## config.mk

```make
export PLATFORM = ihp-sg13g2
export DESIGN_NAME = load_store_unit
export DESIGN_NICKNAME = d
export VERILOG_FILES = /design/src/rtl/load_store_unit.sv
export SDC_FILE = /design/constraint.sdc
export NUM_CORES = 1
export LEC_CHECK = 0
export BUFFER_PORTS_ARGS = -buffer_cell sg13g2_buf_4
export CAP_MARGIN = 20
export CORE_MARGIN = 24
export CORE_UTILIZATION = 60
export CTS_BUF_LIST = sg13g2_buf_2
export CTS_CLUSTER_DIAMETER = 120
export CTS_CLUSTER_SIZE = 8
export DETAILED_ROUTE_END_ITERATION = 8
export MAX_ROUTING_LAYER = Metal4
export PLACE_DENSITY = 0.89
export SLEW_MARGIN = 0
export SYNTH_ARGS = -nofsm -noshare
export SYNTH_HDL_FRONTEND = slang
export SYNTH_SLANG_ARGS = --single-unit
export TNS_END_PERCENT = 100
```

## constraint.sdc

```tcl
create_clock -name clk -period 3 [get_ports clk]
set_input_delay 0.6 -clock clk [delete_from_list [all_inputs] [get_ports clk]]
set_output_delay 0.6 -clock clk [all_outputs]
set_load 0.03 [all_outputs]
```

## src/rtl/load_store_unit.sv

```systemverilog
// Load/store unit: aligns byte/halfword/word accesses onto a 32-bit word memory,
// using read-modify-write for sub-word stores.
module load_store_unit (
  input  logic        clk,
  input  logic        reset,
  input  logic        req_valid,
  output logic        req_ready,
  input  logic        req_we,
  input  logic [1:0]  req_size,
  input  logic        req_unsigned,
  input  logic [31:0] req_addr,
  input  logic [31:0] req_wdata,
  output logic        resp_valid,
  output logic [31:0] resp_rdata,
  output logic        resp_err,
  output logic [9:0]  mem_addr,
  output logic [31:0] mem_din,
  output logic        mem_wen,
  output logic        mem_ren,
  input  logic [31:0] mem_dout
);

  localparam logic [1:0] SZ_BYTE = 2'b00;
  localparam logic [1:0] SZ_HALF = 2'b01;
  localparam logic [1:0] SZ_WORD = 2'b10;
  localparam logic [1:0] SZ_RSVD = 2'b11;

  typedef enum logic [1:0] {IDLE, READ, WRITE, RESP} state_t;

  state_t      state_q;
  logic        we_q;
  logic [1:0]  size_q;
  logic        uns_q;
  logic [1:0]  lane_q;
  logic [15:0] wdata_q;
  logic [31:0] buf_q;
  logic [31:0] buf_d;
  logic        resp_valid_q;
  logic        resp_err_q;
  logic [31:0] resp_rdata_q;
  logic [9:0]  mem_addr_q;
  logic [31:0] mem_din_q;

  logic        req_err_c;
  logic [31:0] merged_c;
  logic [31:0] load_c;
  logic [7:0]  byte_c;
  logic [15:0] half_c;

  // Misalignment, reserved size, or address outside the 4 KiB window.
  always_comb begin
    req_err_c = (req_size == SZ_RSVD)
             || (req_size == SZ_HALF && req_addr[0])
             || (req_size == SZ_WORD && req_addr[1:0] != 2'b00)
             || (req_addr[31:12] != 20'd0);
  end

  // Buffer value as it will be after this edge; READ captures the memory word.
  always_comb begin
    buf_d    = (state_q == READ) ? mem_dout : buf_q;
    merged_c = buf_d;
    byte_c   = buf_d[{lane_q, 3'b000} +: 8];
    half_c   = buf_d[{lane_q[1], 4'b0000} +: 16];
    load_c   = buf_d;
    case (size_q)
      SZ_BYTE: begin
        merged_c[{lane_q, 3'b000} +: 8] = wdata_q[7:0];
        load_c = {{24{~uns_q & byte_c[7]}}, byte_c};
      end
      SZ_HALF: begin
        merged_c[{lane_q[1], 4'b0000} +: 16] = wdata_q;
        load_c = {{16{~uns_q & half_c[15]}}, half_c};
      end
      default: ;
    endcase
  end

  always_ff @(posedge clk) begin
    if (reset) begin
      state_q      <= IDLE;
      we_q         <= 1'b0;
      size_q       <= 2'b00;
      uns_q        <= 1'b0;
      lane_q       <= 2'b00;
      wdata_q      <= 16'd0;
      buf_q        <= 32'd0;
      resp_valid_q <= 1'b0;
      resp_err_q   <= 1'b0;
      resp_rdata_q <= 32'd0;
      mem_addr_q   <= 10'd0;
      mem_din_q    <= 32'd0;
    end else begin
      resp_valid_q <= 1'b0;
      resp_err_q   <= 1'b0;
      resp_rdata_q <= 32'd0;
      buf_q        <= buf_d;
      case (state_q)
        IDLE: begin
          if (req_valid) begin
            we_q       <= req_we;
            size_q     <= req_size;
            uns_q      <= req_unsigned;
            lane_q     <= req_addr[1:0];
            wdata_q    <= req_wdata[15:0];
            mem_addr_q <= req_addr[11:2];
            if (req_err_c) begin
              state_q      <= RESP;
              resp_valid_q <= 1'b1;
              resp_err_q   <= 1'b1;
            end else if (req_we && req_size == SZ_WORD) begin
              mem_din_q <= req_wdata;
              state_q   <= WRITE;
            end else begin
              state_q <= READ;
            end
          end
        end
        READ: begin
          if (we_q) begin
            mem_din_q <= merged_c;
            state_q   <= WRITE;
          end else begin
            resp_rdata_q <= load_c;
            resp_valid_q <= 1'b1;
            state_q      <= RESP;
          end
        end
        WRITE: begin
          resp_valid_q <= 1'b1;
          state_q      <= RESP;
        end
        default: state_q <= IDLE;
      endcase
    end
  end

  assign req_ready  = (state_q == IDLE);
  assign resp_valid = resp_valid_q;
  assign resp_err   = resp_err_q;
  assign resp_rdata = resp_rdata_q;
  assign mem_addr   = mem_addr_q;
  assign mem_din    = mem_din_q;
  // Strobes are gated by reset so an in-flight access is cut immediately.
  assign mem_ren    = (state_q == READ) && !reset;
  assign mem_wen    = (state_q == WRITE) && !reset;

endmodule

```

* Word-level counts from Yosys, hierarchy flattened *
Index checks and enable logic that the tools add are counted.
Widths: inputs -> output; s select.

storage, ports and cells
  bits in registers = 132

cells by class
  bitwise gates (word level) = 5
  eq/ne operators = 10
  add/subtract/negate cells = 2
  shifts and indexed selects = 6
  reductions and logical operators = 18
  multiplexer cells = 19

operators by type and width
  cell                     number
  $pmux 32 s2              3
  $mux 32                  5
  $bwmux 32                2
  $shift 16x7->32 const A  1
  $shift 8x7->32 const A   1
  $shiftx 16x7->32         1
  $shiftx 32x6->16         1
  $shiftx 32x6->8          1
  $shiftx 8x7->32          1
  $reduce_bool 20->1       1
  $neg 5->7                2
  $eq 2x1->1 const B       3
  $eq 2x2->1 const B       3
  $mux 2                   3
  $ne 2x2->1 const B       3
  $pmux 2 s3               1
  $logic_and 1x1->1        5
  $reduce_and 5->1         1
  $logic_not 2->1          2
  $mux 1                   4
  $reduce_bool 2->1        2
  $logic_or 1x1->1         3
  $not 1->1                3
  $pmux 1 s3               1
  other kinds (6)          7

* Longest topological paths before layout *
Gate-level depths: netlist of the first run.

  depth after elaboration = 8
  depth in mapped cells = 9

* Worst setup path after synthesis of the first run *
Ideal clock, no wire load.

  kind = input to output
  start = in reset
  end = out mem_wen
  path slack = 1.205 ns
  arrival = 1.195 ns
  path buffers = 3
  required time = 2.400 ns
  cell stages on the path = 4
  path through = buf_2 buf_1 buf_1 nor2_1

between the ends
  cells in the longest elaborated chain, start to end = 2

ends and longest elaborated chain
  element             RTL line  RTL
  start: declaration  5         input logic reset,
  $logic_not 1->1     145       assign mem_wen = (state_q == WRITE) && !reset;
  $logic_and 1x1->1   145
  end: declaration    18        output logic mem_wen,

Every way passes these cells.

* Final worst setup path of the first run *
  start = reg state_q[0]
  end = reg resp_rdata_q[19], in the netlist resp_rdata[19]

between the ends
  cells in the longest elaborated chain, start to end = 5

ends and longest elaborated chain
  element                                                     RTL line  RTL
  start: declaration                                          30        state_t state_q;
  start signal: assignment                                    80        state_q <= IDLE;
  start signal: assignment                                    107       state_q <= RESP;
  start signal: assignment                                    112       state_q <= WRITE;
  $eq 2x1->1 *                                                60, 97
  $mux 32                                                     60        buf_d = (state_q == READ) ? mem_dout : buf_q;
  $shiftx 32x6->16 / $shiftx 32x6->8 (equally long branches)  63, 62
  $and 1x1->1, on equally long branches                       72, 68
  $pmux 32 s2                                                 65        case (size_q)
  end signal: assignment                                      123       resp_rdata_q <= load_c;
  end: declaration                                            40        logic [31:0] resp_rdata_q;

Every way passes the cells marked *; elsewhere a longest branch is shown, timed or not.
A chain may end at the register's enable or synchronous reset.

==> results of run 1 <==
[layer usage]
metal	wire (um)	GRT usage (%)
Metal2	16100	28.5
Metal3	13100	16.1
Metal4	1240	0.192
Metal5	0	-
[cells by family (layout without fill, tap and decap cells)]
family / after synthesis / count (layout)
simple gates: 323 / 323
compound gates: 134 / 134
flops: 132 / 132
mux: 81 / 81
buf+inv: 71 / 316
other cells: 1 / 132
[area by class of cell]
class                   count  area, sq um
fillers                   899         4290
clock inverters             4         21.8
clock buffers              49          445
multi-input cells         538         5570
flip-flops and latches    132         6470
tie cells                 132          958
repair buffers            256         3170
inverters                   7         39.9
[power groups by stage]
stage	Combinational [mW]	Sequential [mW]	Clock, mW
final	0.591	2.50	0.769
after detailed placement	0.579	2.54	0
after CTS	0.582	2.50	0.774
after global routing	0.641	2.50	0.866
after global placement	0.567	2.54	0
after floorplan	0.364	2.55	0
[registers in the layout, indices dropped and copies added, names as in the netlist]
name,flops
buf_q,32
lane_q,2
mem_addr,10
mem_din,32
resp_err,1
resp_rdata,32
resp_valid,1
size_q,2
state_q,2
uns_q,1
wdata_q,16
we_q,1
[final timing paths]
kind	startpoint	to	slack (ns)	cells after the start
worst max-delay path	state_q[0]	resp_rdata[19]	1.18	7
worst min register to register	mem_addr[4]	mem_addr[4]	0.31	2
worst max register to register	state_q[0]	resp_rdata[19]	1.18	7
worst min-delay path	mem_addr[4]	mem_addr[4]	0.31	2
[cell usage in the layout, fill, tap and decap left out]
cell      instances
nor2_1           80
and3_1            1
nor4_1            1
nand2b_1         12
a221oi_1         30
or2_1             1
mux2_2            5
a21oi_2           1
inv_1            10
buf_1            75
a21oi_1          76
nand2b_2          1
buf_4           181
inv_2             1
a21o_1            4
tiehi           132
and2_1           12
nor4_2            5
nand2_2           1
mux2_1           75
nand2_1         113
nor2b_1          61
nand3_1           1
nor3_1           33
dfrbpq_1        132
nor3_2            1
buf_2            49
a22oi_1           4
o21ai_1          19
mux4_1            1
[critical path: stages (launching register included)]
cell and delay [ns]:
dfrbpq_1 0.23, nor2b_1 0.41, mux2_2 0.30, mux2_2 0.17, a21oi_2 0.09, buf_1 0.18, buf_1 0.20, a21oi_1 0.10
==> flow_summary.yaml, run 1 <==
floorplanning:
  fp.dieH_um: 194
  rows: 38
  core_region_area_sq_um: 21000
  dieArea_sq_um: 37700
  taps: 0
  die_w_um: 194
  io_pins: 182
  start_util_pct: 61.2
cells_and_area:
  layout-drive-gt1-share_pct: 21.9
  diodes: 0
  fin_area_sq_um: 16700
  utilization_pct: 79.5
  fin_nets: 1219
  layout-area-overhead-vs-synth_pct: 29.9
  final_cells: 1118
worst_setup_path:
  cp.required_ns: 3.28
  end_kind: "flop"
  startpoint_type: "flop"
  arrival_ns: 2.11
  worst-setup-path-type: "reg2reg"
  critPathMaxFanout: 8
synth:
  synth_top_area_share_pct: 50.4
  syn_avg_cell_area_sq_um: 17.3
  synth_comb_area_leader: "simple AND/OR/NAND/NOR gates"
  synth_top_cells_by_count: "dfrbpq_1, nand2_1, nor2_1, a21oi_1, mux2_1"
  synthFlopType: "dfrbpq_1"
  syn_area_sq_um: 12800
  synth_xor_area_share_pct: 0
  yosysMostFrequentCell: "dfrbpq_1"
  synth-seq-area-share_pct: 50.4
  muxShareOfSynthArea_pct: 11.7
  synthSimpleGateAreaFrac_pct: 20.8
  synth_area_leader_cell: "dfrbpq_1"
  syn_inst: 742
  synth_compound_area_share_pct: 11.0
  synth_area_leaders: "dfrbpq_1, mux2_1, nand2_1"
  ys_seq_elements: 132
  synth_cell_types: 32
  yosys_warnings: 1
detailed_routing:
  totalWireLength_um: 30500
  viasPerCell: 5.63
  first_iter_violations: 420
  drc_errors: 0
  ant_nets: 0
  wl_per_cell_um: 27.3
  vias: 6293
  drt_pre_antenna_iters: 5
clock_tree:
  cts_setup_buffers: 0
  cts_buffers: 49
  ctsHoldBuffers: 0
  clock-root-buffer: "buf_2"
  cts_resized: 0
  clkTransAtPathRegs_ns: 0.05
  cts_htree_levels: 5
  cts_sinks: 132
  tritoncts: "built"
  max-clock-path-buffers: 3
  worstSkewPairLatency_ns: 0.42
global_routing:
  grt_max_degree: 17
  grt_usage_pct: 15.0
  grt_antenna_before_repair: 0
  grt_pass1_wl_um: 45500
  grt_pass1_vias: 6467
  grt_overflow: 0
power:
  switching_share_pct: 20.7
  power_mw: 3.86
  pwr-share-seq_pct: 64.8
  leakagePower_nw: 372
  pwr-share-clk_pct: 19.9
  intPower_mw: 3.06
  powerDensity_nw_per_um2: 232
  p_switching_mw: 0.799
  p_comb_share_pct: 15.3
  ir_drop_uv: 3210
status:
  violations: "max-fanout violations"
  status: "complete, but fails checks"
placement:
  dp_hpwl_um: 25000
  dpl_worst_slack_ns: 0.997
  place.gp.congestion: 0.756
  placed_cell_area_sq_um: 16200
  portBuffers: 181
  dp_cells: 1065
sta:
  fin_hold_ws_ns: 0.306
  drv_slew: 0
  min_period_over_period_pct: 60.8
  worst_slack_ns: 1.18
  min_period_ns: 1.82
  max_freq_mhz: 548
  clock_skew_ns: 0.0239
  max_slew_margin_pct: 81.8
  drv_fanout: 1
  worst_pin_slew_ns: 0.457
  rsz0062_at_grt: "false"
  finalHoldViolCount: 0
  final.setup.tns_ns: 0
  setup_viol: 0
job:
  maxCapViolCount: 0
min_path:
  hp-class: "reg2reg"
Note: power is estimated with default switching activity, not from simulation.
==> inputs of run 2 (changes only) <==
--- a/config.mk
+++ b/config.mk
@@ -5,16 +5,17 @@
 export SDC_FILE = /design/constraint.sdc
 export NUM_CORES = 1
 export LEC_CHECK = 0
+export ABC_AREA = 1
 export BUFFER_PORTS_ARGS = -buffer_cell sg13g2_buf_4
 export CAP_MARGIN = 20
 export CORE_MARGIN = 24
-export CORE_UTILIZATION = 60
+export CORE_UTILIZATION = 50
 export CTS_BUF_LIST = sg13g2_buf_2
 export CTS_CLUSTER_DIAMETER = 120
 export CTS_CLUSTER_SIZE = 8
 export DETAILED_ROUTE_END_ITERATION = 8
 export MAX_ROUTING_LAYER = Metal4
-export PLACE_DENSITY = 0.89
+export PLACE_DENSITY = 0.79
 export SLEW_MARGIN = 0
 export SYNTH_ARGS = -nofsm -noshare
 export SYNTH_HDL_FRONTEND = slang
==> constraint.sdc (replaced) <==
create_clock -name clk -period 1.52 [get_ports clk]
set_input_delay 0.304 -clock clk [delete_from_list [all_inputs] [get_ports clk]]
set_output_delay 0.304 -clock clk [all_outputs]
set_load 0.03 [all_outputs]
==> run 2 against run 1 <==
Compared with the run above:
- the run still ends with max-fanout violations unresolved
- clock-buffer cell count unchanged
- clock power rose by 99%
- final cell count increased by 18%
- highest routed layer unchanged
- sequential share of layout area down 1.7 points
- die area up 15%
- sequential power is 110% higher
- routed wire length increased by 6.8%
- critical endpoint is now mem_din[1]
- core utilization decreased by 9.2 points
- global-route usage fell by 1.2 points
==> flow_summary.yaml, run 2 <==
status:
  status: "complete, but fails checks"
  violations: "max-fanout violations"
detailed_routing:
  first_iter_violations: 384
  ant_nets: 0
  drt_pre_antenna_iters: 4
  vias: 6983
  totalWireLength_um: 32600
  wl_per_cell_um: 24.6
  drc_errors: 0
  viasPerCell: 5.29
worst_setup_path:
  cp-endpoint: "mem_din[1]"
  critical_path.startpoint: "state_q[1]"
  worst-setup-path-type: "reg2reg"
  cp.required_ns: 1.83
  critPathMaxFanout: 7
  r2r-start: "state_q[1]"
  r2r-end: "mem_din[1]"
  critPathTopFamily: "buffers and inverters"
  worst-path-stages: 13
  reg2reg_slack_ns: 0.12
  critPathBufInv: 4
  crit_top_cell: "nand2_1"
  end_kind: "flop"
  reg2reg_depth: 13
  arrival_ns: 1.72
  crit_chain: "inv_2 > nand2_2 > buf_8 > buf_1 > buf_1 > nand2_1 > nand2_1 > a21oi_1 > o21ai_1 > o21ai_1 > nand2_1 > nand2_1 > nor2_1"
  crit_slowest_cell: "dfrbpq_2"
  startpoint_type: "flop"
  critPathMaxStageDelay_ns: 0.20
synth:
  syn_inst: 895
  synth_xor_area_share_pct: 0
  synth-seq-area-share_pct: 50.3
  synthSimpleGateAreaFrac_pct: 25.5
  synth_area_leader_cell: "dfrbpq_1"
  synth_top_cells_by_count: "nand2_1, dfrbpq_1, a21oi_1, nor2_1, o21ai_1"
  synth_comb_area_leader: "simple AND/OR/NAND/NOR gates"
  ys_seq_elements: 132
  synth_compound_area_share_pct: 16.0
  yosysMostFrequentCell: "nand2_1"
  syn_avg_cell_area_sq_um: 14.4
  synth_area_leaders: "dfrbpq_1, nand2_1, a21oi_1"
  syn_area_sq_um: 12800
  synthFlopType: "dfrbpq_1"
  synth_cell_types: 28
  synth_top_area_share_pct: 50.3
  yosys_warnings: 1
  muxShareOfSynthArea_pct: 0
cells_and_area:
  layout-area-overhead-vs-synth_pct: 35.7
  fin_nets: 1422
  diodes: 0
  nFillCells: 1264
  mostFrequentLayoutCells: "nand2_1, buf_4, tiehi"
  final_common_cell: "nand2_1"
  layout-drive-gt1-share_pct: 22.0
  final_cells: 1321
sta:
  worst_pin_slew_ns: 0.271
  max_slew_margin_pct: 89.2
  final.setup.tns_ns: 0
  min_period_ns: 1.40
  max_freq_mhz: 714
  clock_skew_ns: 0.0190
  setup_viol: 0
  finalHoldViolCount: 0
  drv_slew: 0
  drv_fanout: 1
  rsz0062_at_grt: "false"
  fin_hold_ws_ns: 0.0608
  min_period_over_period_pct: 92.2
power:
  power_mw: 8.53
  p_switching_mw: 2.09
  p_comb_share_pct: 21.4
  pwr-share-clk_pct: 18.0
  intPower_mw: 6.44
  switching_share_pct: 24.5
  powerDensity_nw_per_um2: 490
  leakagePower_nw: 557
  ir_drop_uv: 11600
  pwr-share-seq_pct: 60.7
min_path:
  hp-class: "in2reg"
  min_path_cells: 3
clock_tree:
  cts_buffers: 49
  clock-root-buffer: "buf_2"
  cts_htree_levels: 5
  cts_sinks: 132
  worstSkewPairLatency_ns: 0.44
  max-clock-path-buffers: 3
  clkTransAtPathRegs_ns: 0.06
  tritoncts: "built"
floorplanning:
  fp.dieH_um: 208
  taps: 0
  rows: 41
  core_region_area_sq_um: 24800
  io_pins: 182
  die_w_um: 208
  dieArea_sq_um: 43400
  start_util_pct: 51.8
global_routing:
  grt_overflow: 0
  grt_pass1_vias: 7049
  grt_pass1_wl_um: 48400
  grt_usage_pct: 13.8
  grt_max_degree: 17
  grt_antenna_before_repair: 0
job:
  maxCapViolCount: 0
placement:
  place.gp.congestion: 0.734
  dp_cells: 1244
  dp_hpwl_um: 26400
  portBuffers: 181
==> run 2: cell types whose count changed after synthesis, sizes merged, moves of 13 or more <==
cell / change
a21oi: +43
a221oi: -30
a22oi: +15
buf: -13
inv: +68
mux2: -80
nand2: +111
nand2b: +21
nand3: +23
nor2: +22
nor2b: -44
nor3: -31
o21ai: +58
==> run 2: cell type report <==
| class | instances | area, sq um | area share [%] |
|---|---|---|---|
| flip-flops and latches | 132 | 6470 | 37.1 |
| multi-input cells | 636 | 5340 | 30.6 |
| tie cells | 132 | 958 | 5.50 |
| clock inverters | 4 | 21.8 | 0.125 |
| repair buffers | 293 | 3760 | 21.6 |
| inverters | 75 | 435 | 2.50 |
| clock buffers | 49 | 445 | 2.55 |
==> run 2: per-layer routing <==
metal   GRT usage, %  vias to the layer above  routed length (um)
Metal2          23.3                     3070               15800
Metal1             -                     3705                   -
Metal3          17.0                      208               15400
Metal5             -                        -                   0
Metal4         0.277                        0                1320
==> run 2: what timing repair did <==
action,in CTS,in global routing
setup buffers,3,6
endpoints found under the hold margin,0,15
setup endpoints to repair,1,24
hold buffers,0,15
gates resized for setup,2,12
pin swaps,0,1
==> run 2: per-stage QoR <==
| step | setup slack [ns] | area (sq um) | util (%) |
|---|---|---|---|
| global placement | 0.0783 | 16600 | 67.0 |
| finish | 0.119 | 17400 | 70.4 |
| floorplan | 0.281 | 13800 | - |
| global route | 0.00110 | 17400 | 70.4 |
| CTS | 0.0192 | 17100 | 69.0 |
| detailed placement | 0.0419 | 16600 | 67.0 |
==> run 2: how the worst min path moves through the flow <==
stage             endpoint          start
2_1_floorplan  wdata_q[13]    wdata_q[13]
3_3_place_gp   mem_addr[9]    mem_addr[9]
3_5_place_dp   mem_addr[5]    mem_addr[5]
4_1_cts          buf_q[25]   mem_dout[25]
5_1_grt        mem_addr[6]    req_addr[8]
6_report       wdata_q[15]  req_wdata[15]
==> run 2: worst register-to-register path, stage by stage, from the launching register on <==
cell and delay, ns:
dfrbpq_2 0.20, inv_2 0.04, nand2_2 0.05, buf_8 0.09, buf_1 0.12, buf_1 0.18, nand2_1 0.07, nand2_1 0.07
a21oi_1 0.08, o21ai_1 0.08, o21ai_1 0.11, nand2_1 0.07, nand2_1 0.05, nor2_1 0.06
==> run 2: cells by family after synthesis <==
logic type             Yosys count
flip-flops                     132
other                            1
AND/OR/NAND/NOR                419
buffers and inverters          126
AO/OA/AOI/OAI                  217
==> run 2: power groups by stage <==
stage,clock [mW],sequential [mW],combinational [mW]
3_5_place_dp,0,5.25,1.75
3_3_place_gp,0,5.24,1.72
6_report,1.53,5.18,1.82
2_1_floorplan,0,5.35,0.948
4_1_cts,1.54,5.18,1.76
5_1_grt,1.71,5.19,2.01
==> inputs of run 3 (changes only) <==
--- a/config.mk
+++ b/config.mk
@@ -16,6 +16,7 @@
 export DETAILED_ROUTE_END_ITERATION = 8
 export MAX_ROUTING_LAYER = Metal4
 export PLACE_DENSITY = 0.79
+export SETUP_SLACK_MARGIN = 0.4
 export SLEW_MARGIN = 0
 export SYNTH_ARGS = -nofsm -noshare
 export SYNTH_HDL_FRONTEND = slang
==> run 3 against run 2 <==
Compared with the run above:
- the run still ends with max-fanout violations unresolved
- register-to-register slack better by 0.03 ns
- combinational power is 40% higher
- hold slack worse by 0.0022 ns
- first-iteration DRC count is 25% higher
- critical path depth stayed put
- maximum frequency is 2.4% higher
- final cell count is 6.9% higher
- global-route usage is 0.57 points higher
- clock power hardly changed
- clock-buffer cell count stayed put
- via count is 11% higher
- non-clock buffer count is 91 higher
- largest cell class unchanged
- highest routed layer unchanged
==> flow_summary.yaml, run 3 (synthesized netlist as in run 2, its figures left out) <==
detailed_routing:
  totalWireLength_um: 36800
  first_iter_violations: 480
  viasPerCell: 5.48
  vias: 7734
  drc_errors: 0
  ant_nets: 0
  drt_pre_antenna_iters: 5
  wl_per_cell_um: 26.1
sta:
  drv_fanout: 1
  min_period_ns: 1.37
  setup_viol: 0
  clock_skew_ns: 0.0262
  worst_pin_slew_ns: 0.224
  max_freq_mhz: 731
  min_period_over_period_pct: 90.0
  max_slew_margin_pct: 91.1
  final.setup.tns_ns: 0
  finalHoldViolCount: 0
  drv_slew: 0
  rsz0062_at_grt: "true"
placement:
  place.gp.congestion: 0.734
  portBuffers: 181
  dp_hpwl_um: 26300
floorplanning:
  start_util_pct: 51.8
  dieArea_sq_um: 43400
  rows: 41
  taps: 0
  core_region_area_sq_um: 24800
  die_w_um: 208
  fp.dieH_um: 208
  io_pins: 182
power:
  leakagePower_nw: 495
  p_switching_mw: 2.36
  p_comb_share_pct: 27.3
  intPower_mw: 6.97
  switching_share_pct: 25.3
  pwr-share-clk_pct: 16.7
  ir_drop_uv: 22700
  pwr-share-seq_pct: 56.0
  powerDensity_nw_per_um2: 468
global_routing:
  grt_max_degree: 17
  grt_antenna_before_repair: 0
  grt_usage_pct: 14.4
  grt_overflow: 0
  grt_pass1_wl_um: 51000
  grt_pass1_vias: 7304
cells_and_area:
  layout-area-overhead-vs-synth_pct: 55.4
  final_common_cell: "nand2_1"
  mostFrequentLayoutCells: "nand2_1, tiehi, buf_4"
  nFillCells: 965
  diodes: 0
  seqCellArea_sq_um: 6540
  layout-drive-gt1-share_pct: 34.9
  fin_nets: 1513
  multi_input_area_sq_um: 5750
  utilization_pct: 80.6
min_path:
  holdCritStartpoint: "req_wdata[3]"
  min_path_cells: 3
  whs_endpoint: "wdata_q[3]"
  hp-class: "in2reg"
worst_setup_path:
  reg2reg_depth: 13
  cp.required_ns: 1.83
  critical_path.startpoint: "state_q[1]"
  r2r-start: "state_q[1]"
  reg2reg_slack_ns: 0.15
  startpoint_type: "flop"
  r2r-end: "resp_rdata[23]"
  arrival_ns: 1.68
  worst-setup-path-type: "reg2reg"
  end_kind: "flop"
  critPathMaxFanout: 8
clock_tree:
  clkTransAtPathRegs_ns: 0.06
  tritoncts: "built"
  cts_sinks: 132
  cts_buffers: 49
  worstSkewPairLatency_ns: 0.44
  max-clock-path-buffers: 3
  cts_htree_levels: 5
  clock-root-buffer: "buf_2"
status:
  status: "complete, but fails checks"
  violations: "max-fanout violations"
job:
  maxCapViolCount: 0
-- run 3: changes by cell type in the layout (fill, tap and decap cells not counted), sizes merged --
cell         change
dlygate4sd3     -11
buf            +102
-- run 3: area by class of cell --
cell class,count,area share [%]
flip-flops and latches,132,32.8
multi-input cells,636,28.8
inverters,75,2.24
tie cells,132,4.80
clock buffers,49,2.23
clock inverters,4,0.109
repair buffers,384,29.0
-- run 3: worst max-delay path by stage --
stage	end
after global routing	resp_rdata[31]
after floorplan	mem_din[8]
after CTS	mem_ren
final	resp_rdata[23]
after global placement	mem_din[16]
after detailed placement	mem_din[20]
-- run 3: power groups by stage --
stage | Sequential (mW) | Clock (mW) | Combinational, mW
final | 5.22 | 1.56 | 2.55
after CTS | 5.18 | 1.53 | 2.03
after global placement | 5.24 | 0 | 1.73
after global routing | 5.23 | 1.72 | 2.73
after detailed placement | 5.25 | 0 | 1.76
after floorplan | 5.35 | 0 | 0.963
-- run 3: critical path, stage by stage, from the launching register on --
cell      delay, ns
dfrbpq_2       0.20
inv_4          0.03
nand2_2        0.06
buf_2          0.11
buf_8          0.10
nand2_1        0.03
nand2_1        0.08
inv_1          0.07
nand2_1        0.09
nand3_1        0.08
nand3_1        0.12
nand2_2        0.11
buf_2          0.11
a21oi_2        0.06
-- run 3: stage by stage --
| stage | hold WS [ns] | std cells | area, sq um | power, mW | setup WS, ns |
|---|---|---|---|---|---|
| 2_1_floorplan | 0.276 | 1026 | 13900 | 6.32 | 0.332 |
| 3_3_place_gp | 0.279 | 1248 | 16700 | 6.97 | 0.0577 |
| 3_5_place_dp | 0.284 | 1248 | 16700 | 7.01 | 0.0149 |
| 4_1_cts | 0.0369 | 1371 | 18200 | 8.74 | 0.152 |
| 5_1_grt | 0.00947 | 1412 | 20000 | 9.68 | 0.0275 |
| 6_report | 0.0585 | 1412 | 20000 | 9.34 | 0.152 |
-- run 3: per-layer routing --
metal,GRT usage (%),wire length (um)
Metal2,26.4,19400
Metal3,16.0,15200
Metal4,0.432,2240
Metal5,-,0
-- run 3: repair_timing --
| action | CTS | global route |
|---|---|---|
| endpoints found under the hold margin | 0 | 4 |
| gates cloned | 0 | 0 |
| setup buffers | 70 | 37 |
| gates resized for setup | 107 | 214 |
| hold buffers | 0 | 4 |
| endpoints found under the setup margin | 79 | 170 |
| pin swaps | 49 | 55 |
